`src/rtl/fetch_pkg.sv`:
```
// Shared types and constants for the instruction fetch slice.
package fetch_pkg;

  typedef enum logic [1:0] {
    ST_IDLE  = 2'd0,
    ST_RUN   = 2'd1,
    ST_FLUSH = 2'd2
  } state_e;

  localparam int          FIFO_DEPTH       = 2;
  localparam logic [31:0] DEFAULT_RESET_PC = 32'h0000_0000;

endpackage

```
`src/rtl/fetch_fifo.sv`:
```
// Two-entry {pc, instr} FIFO; entry 0 is always the head, entry 1 the tail.
module fetch_fifo
  import fetch_pkg::*;
#(
  parameter int DataWidth = 32
) (
  input  logic                 clk,
  input  logic                 rst,
  input  logic                 push,
  input  logic                 pop,
  input  logic                 clear,
  input  logic [31:0]          push_pc,
  input  logic [DataWidth-1:0] push_data,
  output logic [1:0]           count,
  output logic [31:0]          head_pc,
  output logic [DataWidth-1:0] head_data
);

  logic [31:0]          pc0_q, pc0_d, pc1_q, pc1_d;
  logic [DataWidth-1:0] data0_q, data0_d, data1_q, data1_d;
  logic [1:0]           count_q, count_d;
  logic                 full;

  assign full = (count_q == 2'(FIFO_DEPTH));

  always_comb begin
    pc0_d   = pc0_q;
    pc1_d   = pc1_q;
    data0_d = data0_q;
    data1_d = data1_q;
    count_d = count_q;
    if (clear) begin
      count_d = 2'd0;
    end else begin
      case ({push && (pop || !full), pop})
        2'b10: begin
          if (count_q == 2'd0) begin
            pc0_d   = push_pc;
            data0_d = push_data;
          end else begin
            pc1_d   = push_pc;
            data1_d = push_data;
          end
          count_d = count_q + 2'd1;
        end
        2'b01: begin
          pc0_d   = pc1_q;
          data0_d = data1_q;
          count_d = count_q - 2'd1;
        end
        2'b11: begin
          // Occupancy is unchanged; the new entry lands behind whatever remains.
          if (count_q == 2'd1) begin
            pc0_d   = push_pc;
            data0_d = push_data;
          end else begin
            pc0_d   = pc1_q;
            data0_d = data1_q;
            pc1_d   = push_pc;
            data1_d = push_data;
          end
        end
        default: ;
      endcase
    end
  end

  always_ff @(posedge clk or negedge rst) begin
    if (!rst) begin
      pc0_q   <= '0;
      pc1_q   <= '0;
      data0_q <= '0;
      data1_q <= '0;
      count_q <= '0;
    end else begin
      pc0_q   <= pc0_d;
      pc1_q   <= pc1_d;
      data0_q <= data0_d;
      data1_q <= data1_d;
      count_q <= count_d;
    end
  end

  assign count     = count_q;
  assign head_pc   = pc0_q;
  assign head_data = data0_q;

endmodule

```
`src/rtl/fetch_unit.sv`:
```
// Instruction fetch: sequential PC, one-cycle imem, 2-deep buffer, redirect flush.
// Optional redirect misalignment flag enabled by FETCH_MISALIGN_TRAP_EN.
module fetch_unit
  import fetch_pkg::*;
#(
  parameter int          Address   = 8,
  parameter int          DataWidth = 32,
  parameter logic [31:0] RESET_PC  = DEFAULT_RESET_PC
) (
  input  logic                 clk,
  input  logic                 rst,
  input  logic                 redirect_en,
  input  logic [31:0]          redirect_pc,
  output logic                 imem_request,
  output logic                 imem_we_re,
  output logic [3:0]           imem_mask,
  output logic [Address-1:0]   imem_address,
  input  logic                 imem_valid,
  input  logic [DataWidth-1:0] imem_data,
  output logic                 instr_valid,
  input  logic                 instr_ready,
  output logic [DataWidth-1:0] instr,
  output logic [31:0]          instr_pc,
  output logic                 misaligned
);

  state_e      state_q, state_d;
  logic [31:0] pc_q, pc_d;
  logic [31:0] req_pc_q, req_pc_d;
  logic        inflight_q, inflight_d;
  logic        push, pop, clear;
  logic [1:0]  count;
  logic [2:0]  occ;

  assign pop  = instr_valid && instr_ready;
  assign occ  = {1'b0, count} + {2'b00, inflight_q} - {2'b00, pop};

  always_comb begin
    state_d      = state_q;
    pc_d         = pc_q;
    imem_request = 1'b0;
    push         = 1'b0;
    clear        = 1'b0;
    case (state_q)
      ST_IDLE: state_d = ST_RUN;
      ST_RUN, ST_FLUSH: begin
        imem_request = !redirect_en && (occ < 3'd2);
        // Responses seen in FLUSH belong to the abandoned stream.
        push = (state_q == ST_RUN) && imem_valid && inflight_q && !redirect_en;
        if (redirect_en) begin
          clear   = 1'b1;
          pc_d    = {redirect_pc[31:2], 2'b00};
          state_d = inflight_q ? ST_FLUSH : ST_RUN;
        end else begin
          state_d = ST_RUN;
          if (imem_request) pc_d = pc_q + 32'd4;
        end
      end
      default: state_d = ST_IDLE;
    endcase
    inflight_d = imem_request;
    req_pc_d   = imem_request ? pc_q : req_pc_q;
  end

  always_ff @(posedge clk or negedge rst) begin
    if (!rst) begin
      state_q    <= ST_IDLE;
      pc_q       <= RESET_PC;
      req_pc_q   <= '0;
      inflight_q <= 1'b0;
    end else begin
      state_q    <= state_d;
      pc_q       <= pc_d;
      req_pc_q   <= req_pc_d;
      inflight_q <= inflight_d;
    end
  end

  fetch_fifo #(.DataWidth(DataWidth)) u_fifo (
    .clk       (clk),
    .rst       (rst),
    .push      (push),
    .pop       (pop),
    .clear     (clear),
    .push_pc   (req_pc_q),
    .push_data (imem_data),
    .count     (count),
    .head_pc   (instr_pc),
    .head_data (instr)
  );

  assign instr_valid  = (count != 2'd0);
  assign imem_we_re   = 1'b0;
  assign imem_mask    = 4'b1111;
  assign imem_address = pc_q[Address+1:2];

`ifdef FETCH_MISALIGN_TRAP_EN
  logic misaligned_q, misaligned_d;

  always_comb begin
    misaligned_d = misaligned_q;
    if (redirect_en) misaligned_d = |redirect_pc[1:0];
  end

  always_ff @(posedge clk or negedge rst) begin
    if (!rst) misaligned_q <= 1'b0;
    else      misaligned_q <= misaligned_d;
  end

  assign misaligned = misaligned_q;
`else
  logic unused_low_bits;
  assign unused_low_bits = ^redirect_pc[1:0];
  assign misaligned      = 1'b0;
`endif

endmodule
```
`config.mk`:
```
export PLATFORM = asap7
export DESIGN_NAME = fetch_unit
export DESIGN_NICKNAME = d
export VERILOG_FILES = /design/src/rtl/fetch_pkg.sv /design/src/rtl/fetch_fifo.sv /design/src/rtl/fetch_unit.sv
export SDC_FILE = /design/constraint.sdc
export NUM_CORES = 1
export LEC_CHECK = 0
export BUFFER_PORTS_ARGS = -buffer_cell BUFx2_ASAP7_75t_R
export CORE_MARGIN = 0.5
export CORE_UTILIZATION = 34
export CORNER = BC
export DETAILED_ROUTE_END_ITERATION = 8
export PLACE_DENSITY = 0.56
export SYNTH_ARGS = -nofsm -noshare
export SYNTH_HDL_FRONTEND = slang
export SYNTH_SLANG_ARGS = --single-unit
```
`constraint.sdc`:
```
# times in ps, capacitances in fF
create_clock -name clk -period 550 [get_ports clk]
set_input_delay 55 -clock clk [delete_from_list [all_inputs] [get_ports clk]]
set_output_delay 55 -clock clk [all_outputs]
set_load 3 [all_outputs]
```
==> qor.csv, run 1 <==
metric,value,unit
Slew Limit Headroom,0.206,
critical-path cell list,"XNOR2x2, AOI211x1, BUFx3, NAND2x2, INVx1, BUFx2",
PD cells,15400,nW/um^2
Reg2Reg Depth,7,
end point of the critical path,imem_request,
biggest area consumer among synthesized cells,DFFASRHQNx1,
area post-placement,160,sq um
Simple-Gate Fraction of Synth Area,0.168,
Initial Util,0.344,
synthesized flop and latch total,189,
initial drt markers,183,
XOR/XNOR share of the synthesized area,0.00226,
number of port buffers,138,
final WL,2970,um
first-pass GRT wire length,4710,um
largest family of logic cells by synthesized area,compound AO/OA/AOI/OAI gates,
Reg2Reg Launch Point,state_q[0],
Cell variety after synth,32,
gate count of the mapped netlist,949,
worst skew pair latency,67,ps
Setup Skew,5.94,ps
most used flip-flop cell after synthesis,DFFASRHQNx1,
first drt pass iteration count,4,
failing checks,hold timing,
vias in the first global route,8932,
Peak VDD IR,0.00309,V
CTS tree,built,
GRT Residual Overflow,0,
largest net degree at the start of global routing,89,
hold slack,-1.49,ps
Die Ht,21.4,um
Slew @ Worst Pin,254,ps
Crit path max-delay family,buffers and inverters,
adder-cell share of the synthesized area,0.000925,
Ports,149,
Die X,21.4,um
diode count,0,
Crit path depth,6,
Post-DP HPWL,1920,um
Critical-path top delay cell,DFFASRHQNx1,
Worst setup SP type,flip-flop,
worst setup path start,state_q[0],
WL/cell,2.09,um
RSZ-0062 raised after global routing,no,
Fmax,2670,MHz
top-area cell type share of the netlist area,0.505,
top-count cell post-synth,DFFASRHQNx1,
final setup TNS,0,ps
WP data arrival,319,ps
Mapped Area,142,sq um
reg2reg setup slack,232,ps
GP Congestion,0.546,
CP peak stage delay,62,ps
Max Slew Vio Count,0,
status,finished with violations,
worst min-delay path class,in -> async,
Final #Nets,1328,
CTS HTree Levels,4,
Root Buffer Master,BUFx4,
Max Cap Viol,0,
number of synthesis warnings,1,
Area Growth Syn to Fin,18.1,%
WP buf/inv,3,
main area contributors after synthesis,"DFFASRHQNx1 51%, AO21x1 5.6%, OA21x2 4.4%",
crit-path max FO,38,
Clock Tree Buf Depth,2,
Remaining DRCs,0,
post-synthesis compound-gate area fraction,0.249,
Power Total,2.58,mW
Via density,6.86,
final hold violation count,1,
post-route ant nets,0,
P_leak,79.5,nW
Commonest cells post-synth,"189 x DFFASRHQNx1, 97 x INVx1, 90 x AO21x1",
CP Data Required Time,495,ps
share of layout cells above drive strength 1,0.288,
cell area after layout,167,sq um
crit share post-route,0.681,
Cell Rows,75,
clk sinks,189,
total CTS buffers,17,
kind of critical path,reg -> out,
die area,459,sq um
crit end category,primary output,
setup violators final,0,
Core ar.,412,sq um
Crit Reg-Reg Endpoint,req_pc_q[18],
ys async rst share,1.00,
syn_area_per_cell,0.149,sq um
"Reg clk slew, reported paths",14,ps
via count,9755,
min cycle time layout,374,ps
post-synthesis sequential area ratio,0.505,
GR Util All Layers,0.0804,
==> final cells by class <==
class / instances / area, sq um
tie: 197 / 8.62
fill: 2115 / 245
multi-input combinational: 575 / 59.8
inverter: 97 / 4.26
clock buffer: 19 / 3.78
clock inverter: 12 / 1.27
sequential: 189 / 71.6
timing repair buffer: 182 / 13.7
tap: 150 / 4.37
==> registers in the layout, indices dropped and copies added (netlist names) <==
signal	count
u_fifo.pc1_q	30
u_fifo.data1_q	32
u_fifo.head_pc	30
state_q	2
inflight_q	1
u_fifo.head_data	32
pc_q	30
u_fifo.count	2
req_pc_q	30
==> worst min path at each step <==
stage,endpoint,slack (ps),depth (start not counted)
final,u_fifo.data1_q[13],-1,1
after global routing,pc_q[9],0.7,3
after CTS,pc_q[25],0.06,3
after floorplan,u_fifo.head_data[30],37,1
after global placement,u_fifo.head_data[4],38,1
after detailed placement,u_fifo.head_data[10],38,1
==> cell usage in the layout, fill, tap and decap left out, types with 10 or more instances in the layout <==
master / count
INVx1: 96
NOR2x1: 39
OR3x1: 24
OAI22x1: 36
OR2x2: 10
OA21x2: 61
AND3x1: 17
AND2x2: 69
AO21x1: 88
BUFx10: 16
NAND2x1: 68
OR4x1: 20
AO22x1: 14
TIEHIx1: 193
OAI21x1: 13
AOI21x1: 42
AOI22x1: 39
DFFASRHQNx1: 189
BUFx2: 171
==> cells by family (layout without fill, tap and decap cells) <==
logic type / Yosys count / after routing
XOR/XNOR: 2 / 2
AND/OR/NAND/NOR: 262 / 262
adder cells (fa/ha/maj): 1 / 1
buffers and inverters: 183 / 310
flip-flops: 189 / 189
other: 2 / 197
AO/OA/AOI/OAI: 310 / 310
==> per-layer routing <==
layer | share of wire | routed length (um) | vias up | track usage
M7 | 0 | 0 | - | 0
M6 | 0 | 0 | 0 | 0
M5 | 0.021 | 62 | 0 | 0.0198
M2 | 0.43 | 1270 | 5592 | 0.199
M1 | - | - | 3627 | -
M4 | 0.074 | 219 | 80 | 0.0220
M3 | 0.48 | 1420 | 456 | 0.155
==> metrics by stage <==
| step | utilization | setup slack (ps) | cells |
|---|---|---|---|
| after global routing | 0.406 | 162 | 1421 |
| after CTS | 0.401 | 174 | 1390 |
| after global placement | 0.388 | 189 | 1356 |
| after floorplan | - | 320 | 1144 |
| final | 0.406 | 176 | 1421 |
| after detailed placement | 0.388 | 186 | 1356 |
==> where the power goes <==
group	internal (mW)	switching, mW	total [mW]	leakage [nW]
clock	0.207	0.206	0.413	4.38
combinational	0.490	0.530	1.02	52.1
sequential	0.904	0.239	1.14	23.0
total	1.60	0.975	2.58	79.5
==> timing repair <==
action                    4_1_cts  5_1_grt
hold buffers                    3       31
resized for setup               0        0
hold endpoints to repair        3       57
setup buffers                   0        0
No activity file was read; power rests on OpenSTA's default activity.
==> run 2, diff against run 1 <==
==> constraint.sdc (replaced) <==
# times in ps, capacitances in fF
create_clock -name clk -period 390 [get_ports clk]
set_input_delay 39 -clock clk [delete_from_list [all_inputs] [get_ports clk]]
set_output_delay 39 -clock clk [all_outputs]
set_load 3 [all_outputs]
==> run 2 against run 1 <==
The run still ends with hold timing unresolved. Via count is 2.4% higher. Register-to-register slack worse by 120 ps. Cell count is 4.9% higher. Clock skew is 1.4 ps lower. Clock power is 58% higher. Non-clock buffer count is 69 higher. Count of clock-buffer cells in the layout is 5 higher. Die area stayed put.
==> qor.csv, run 2 (synthesis results as in run 1) <==
metric,value,unit,change
GR Util All Layers,0.0790,,-0.00143
GRT Residual Overflow,0,,unchanged
Clock power frac,0.175,,+0.015
Area Growth Syn to Fin,22.2,%,
Ports,149,,unchanged
Max Cap Viol,0,,unchanged
M2 Resource Use GR,0.193,,-0.00530
crit end category,primary output,,
Max Slew Vio Count,0,,unchanged
hold slack,-2.32,ps,-0.833 ps
setup violators final,0,,unchanged
Die X,21.4,um,unchanged
number of port buffers,138,,unchanged
Final Worst Setup Slack,74.5,ps,-101 ps
vias in the first global route,9010,,+0.87%
"commonest non-fill, non-tap cell in the layout",BUFx2,,
min cycle time layout,315,ps,
worst skew pair latency,65,ps,about the same
Peak VDD IR,0.00447,V,+45%
CTS tree,built,,
status,finished with violations,,
diode count,0,,unchanged
total CTS buffers,17,,unchanged
grt M3 use,0.155,,+0.000196
CP Data Required Time,351,ps,-144 ps
final WL,2960,um,-0.30%
end point of the critical path,imem_request,,
Post-DP HPWL,1960,um,+2.2%
CTS HTree Levels,4,,unchanged
crit-path max FO,21,,-45%
Reg2Reg Launch Point,state_q[1],,
WL/cell,1.99,um,-5.0%
Slew @ Worst Pin,283,ps,+28.8 ps
Initial Util,0.344,,unchanged
first-pass GRT wire length,4660,um,-1.1%
Root Buffer Master,BUFx4,,
RSZ-0062 raised after global routing,no,,
P_leak,83.9,nW,+5.6%
Slew Limit Headroom,0.117,,-0.0899
M4 routed WL,216,um,-1.4%
switching pwr,1.38,mW,+42%
worst setup path start,state_q[0],,
M3 Wirelength,1450,um,+1.9%
Clock Tree Buf Depth,2,,unchanged
first drt pass iteration count,4,,unchanged
Core ar.,412,sq um,unchanged
Post-CTS Setup Repair Bufs,0,,unchanged
cell area after layout,173,sq um,+3.5%
WP data arrival,276,ps,-43 ps
busiest grt layer,M2,,
initial drt markers,253,,+38%
Die Ht,21.4,um,unchanged
final hold violation count,1,,unchanged
CTS resizes,0,,unchanged
most frequent cells in the layout,"234 x BUFx2, 193 x TIEHIx1, 189 x DFFASRHQNx1",,
post-route ant nets,0,,unchanged
largest net degree at the start of global routing,96,,+7.9%
Reg2Reg Depth,6,,-1
Cell Rows,75,,unchanged
final setup TNS,0,ps,unchanged
Via density,6.70,,-2.4%
PD cells,21500,nW/um^2,+39%
Combinational Power Share,0.391,,-0.005
kind of critical path,reg -> out,,
reg2reg setup slack,109,ps,-123 ps
via count,9992,,+2.4%
GP Congestion,0.544,,-0.44%
failing checks,hold timing,,
WL M2,1230,um,-2.9%
"Reg clk slew, reported paths",13,ps,about the same
crit share post-route,0.809,,
post-place setup slack,101,ps,-85.6 ps
Pint,2.34,mW,+46%
Fmax,3170,MHz,
GR Util M4,0.0191,,-0.00298
share of layout cells above drive strength 1,0.325,,+0.0372
Worst setup SP type,flip-flop,,
register share of total power,0.434,,-0.010
area post-placement,161,sq um,+0.49%
die area,459,sq um,unchanged
Crit Reg-Reg Endpoint,u_fifo.pc1_q[6],,
worst min-delay path class,in -> async,,
switching share of power,0.371,,-0.00723
Setup Skew,4.50,ps,-1.44 ps
utilization after layout,0.420,,+0.0143
Final #Nets,1397,,+5.2%
Remaining DRCs,0,,unchanged
clk sinks,189,,unchanged
-- run 2: area by class of cell --
class | count | area (sq um)
inverters | 97 | 4.26
fillers | 2099 | 239
well taps | 150 | 4.37
tie cells | 197 | 8.62
flip-flops and latches | 189 | 71.6
clock buffers | 24 | 4.84
multi-input cells | 575 | 59.8
repair buffers | 251 | 19.0
clock inverters | 8 | 0.787
-- run 2: what timing repair did --
| action | CTS | global route |
|---|---|---|
| hold endpoints to repair | 90 | 6 |
| hold buffers | 94 | 2 |
| setup endpoints to repair | 0 | 0 |
-- run 2: worst max-delay path, stage by stage (launching register included) --
cell	delay (ps)
DFFASRHQNx1	61
XNOR2x2	41
AOI211x1	23
NAND2x2	31
INVx1	29
BUFx2	23
-- run 2: worst min-delay path by stage --
stage | to | slack [ps] | depth (start not counted)
5_1_grt | u_fifo.head_data[9] | 0.2 | 4
3_5_place_dp | u_fifo.head_data[4] | 39 | 1
2_1_floorplan | inflight_q | 22 | 0
6_report | u_fifo.head_data[14] | -2 | 2
4_1_cts | u_fifo.head_data[2] | 0.02 | 4
3_3_place_gp | u_fifo.head_data[4] | 38 | 1
-- run 2: power groups by stage --
| stage | registers [mW] | clock network (mW) | logic [mW] |
|---|---|---|---|
| global placement | 1.63 | 0 | 1.43 |
| CTS | 1.62 | 0.664 | 1.46 |
| finish | 1.61 | 0.652 | 1.45 |
| detailed placement | 1.64 | 0 | 1.44 |
| global route | 1.64 | 0.684 | 1.53 |
| floorplan | 1.57 | 0 | 1.19 |
-- run 2: through the flow --
stage,cells,power [mW]
2_1_floorplan,1144,2.76
3_3_place_gp,1363,3.06
3_5_place_dp,1363,3.07
4_1_cts,1489,3.74
5_1_grt,1491,3.85
6_report,1491,3.72
-- run 2: per-layer routing --
metal,share of wire,vias to the layer above
M1,-,3766
M2,0.41,5662
M3,0.49,474
M4,0.073,88
M5,0.022,2
M6,0,0
M7,0,-
==> run 3, diff against run 2 <==
--- a/config.mk
+++ b/config.mk
@@ -10,7 +10,7 @@
 export CORE_UTILIZATION = 34
 export CORNER = BC
 export DETAILED_ROUTE_END_ITERATION = 8
-export PLACE_DENSITY = 0.56
+export PLACE_DENSITY = 0.57
 export SYNTH_ARGS = -nofsm -noshare
 export SYNTH_HDL_FRONTEND = slang
 export SYNTH_SLANG_ARGS = --single-unit
==> constraint.sdc (replaced) <==
# times in ps, capacitances in fF
create_clock -name clk -period 272 [get_ports clk]
set_input_delay 27.2 -clock clk [delete_from_list [all_inputs] [get_ports clk]]
set_output_delay 27.2 -clock clk [all_outputs]
set_load 3 [all_outputs]
==> run 3 against run 2 <==
Largest cell class unchanged. Sequential cell count unchanged. Combinational power grew 57%. Via count up 4.3%. The run now ends clean.
==> qor.csv, run 3 (synthesis results as in run 1) <==
metric,value,unit,change
crit-path max FO,7,,-67%
switching pwr,2.02,mW,+46%
Reg2Reg Depth,7,,+1
min cycle time layout,259,ps,
Max Slew Vio Count,0,,unchanged
worst min-delay path class,in -> reg,,
Slew Limit Headroom,0.348,,+0.232
WP data arrival,232,ps,-45 ps
CTS HTree Levels,4,,unchanged
status,finished clean,,
crit share post-route,0.951,,
final WL,3020,um,+2.1%
Die X,21.4,um,unchanged
Core ar.,412,sq um,unchanged
critical-path cell list,"XNOR2x2, AOI211x1, NAND2x2, INVx1, BUFx2",,
post-place setup slack,32.3,ps,-68.4 ps
final hold violation count,0,,-1
Peak VDD IR,0.00677,V,+51%
via count,10400,,+4.3%
Crit Reg-Reg Endpoint,u_fifo.data1_q[4],,
Reg2Reg Launch Point,inflight_q,,
Placed Cells,1385,,+1.6%
initial drt markers,153,,-40%
Final Worst Setup Slack,13.2,ps,-61.3 ps
Clock power frac,0.157,,-0.018
largest net degree at the start of global routing,62,,-35%
Area Growth Syn to Fin,28.5,%,
"commonest non-fill, non-tap cell in the layout",BUFx2,,
Cell Rows,75,,unchanged
number of port buffers,138,,unchanged
clk sinks,189,,unchanged
register share of total power,0.423,,-0.011
CTS resizes,0,,unchanged
first drt pass iteration count,4,,unchanged
WHS Path Cells,5,,
kind of critical path,reg -> out,,
diode count,0,,unchanged
Fillers,2093,,-0.29%
Slew @ Worst Pin,209,ps,-74.1 ps
PD cells,29700,nW/um^2,+38%
Combinational Power Share,0.420,,+0.029
WL/cell,1.88,um,-5.2%
share of layout cells above drive strength 1,0.378,,+0.0529
GR Util All Layers,0.0821,,+0.00304
Via density,6.49,,-3.1%
switching share of power,0.374,,+0.00248
CP peak stage delay,56,ps,-5 ps
worst hold path startpoint,imem_data[15],,
CTS tree,built,,
Pint,3.39,mW,+45%
CP Data Required Time,245,ps,-106 ps
"Cell Count, Final, Fillers Out",1605,,+7.6%
GP Congestion,0.531,,-2.3%
GRT Residual Overflow,0,,unchanged
setup violators final,0,,unchanged
Fmax,3860,MHz,
post-route ant nets,0,,unchanged
total CTS buffers,17,,unchanged
final setup TNS,0,ps,unchanged
most frequent cells in the layout,"325 x BUFx2, 193 x TIEHIx1, 189 x DFFASRHQNx1",,
"Reg clk slew, reported paths",16,ps,+2 ps
hold endpoint,u_fifo.head_data[15],,
Initial Util,0.344,,unchanged
RSZ-0062 raised after global routing,no,,
Final #Nets,1512,,+8.2%
Root Buffer Master,BUFx4,,
Clock Tree Buf Depth,2,,unchanged
vias in the first global route,9696,,+7.6%
Ports,149,,unchanged
crit end category,primary output,,
Remaining DRCs,0,,unchanged
die area,459,sq um,unchanged
first-pass GRT wire length,4860,um,+4.4%
Max Cap Viol,0,,unchanged
Post-DP HPWL,2030,um,+3.4%
Die Ht,21.4,um,unchanged
Worst setup SP type,flip-flop,,
Setup Skew,9.10,ps,+4.60 ps
worst skew pair latency,69,ps,+4 ps
Critical-path top delay cell,DFFASRHQNx1,,
P_leak,90.4,nW,+7.7%
reg2reg setup slack,25,ps,-84 ps
-- run 3: power groups by stage --
| stage | Combinational, mW | Clock [mW] | Sequential (mW) |
|---|---|---|---|
| after floorplan | 1.70 | 0 | 2.26 |
| after global placement | 2.11 | 0 | 2.32 |
| after detailed placement | 2.12 | 0 | 2.32 |
| after CTS | 2.28 | 0.866 | 2.29 |
| after global routing | 2.39 | 0.896 | 2.33 |
| final | 2.27 | 0.847 | 2.29 |
-- run 3: metal layers --
metal / vias to the layer above / wire length (um) / track usage / share of wire
M5: 0 / 58 / 0.0182 / 0.019
M6: 0 / 0 / 0 / 0
M1: 3995 / - / - / -
M2: 5875 / 1240 / 0.197 / 0.41
M3: 472 / 1500 / 0.164 / 0.49
M7: - / 0 / 0 / 0
M4: 82 / 226 / 0.0233 / 0.075
-- run 3: final cells by class --
type	count	area, sq um	share of cell area
Tie cell	197	8.62	0.0473
Tap cell	150	4.37	0.0240
Inverter	97	4.26	0.0234
Timing Repair Buffer	366	28.2	0.155
Clock buffer	20	3.95	0.0217
Sequential cell	189	71.6	0.393
Clock inverter	11	1.41	0.00776
Multi-Input combinational cell	575	59.8	0.328
-- run 3: how the worst max path moves through the flow --
stage / start / endpoint / slack (ps) / cells after the start
2_1_floorplan: pc_q[2] / pc_q[26] / 47 / 5
3_3_place_gp: pc_q[2] / pc_q[26] / 33 / 5
3_5_place_dp: pc_q[2] / pc_q[26] / 32 / 5
4_1_cts: state_q[1] / imem_request / 8 / 5
5_1_grt: state_q[1] / imem_request / 0.06 / 5
6_report: state_q[1] / imem_request / 13 / 5
-- run 3: worst max-delay path: cells and delay by family (launching register included) --
kind	cells	cell delay [ps]
flip-flops	1	56
XOR/XNOR	1	38
AND/OR/NAND/NOR	1	13
buffers and inverters	2	35
AO/OA/AOI/OAI	1	23
-- run 3: per-stage QoR --
| stage | power (mW) | hold WS (ps) | area [sq um] | util |
|---|---|---|---|---|
| final | 5.41 | 2.92 | 182 | 0.442 |
| after global routing | 5.61 | 0.0115 | 182 | 0.442 |
| after CTS | 5.43 | 0.0380 | 181 | 0.439 |
| after detailed placement | 4.44 | 38.5 | 163 | 0.396 |
| after global placement | 4.42 | 38.3 | 163 | 0.396 |
| after floorplan | 3.96 | 10.3 | 150 | - |
-- run 3: repair_timing --
action                                  in CTS  in global routing
endpoints found under the setup margin       1                  0
hold buffers                               173                 15
hold endpoints to repair                   162                 15
setup buffers                                1                  0
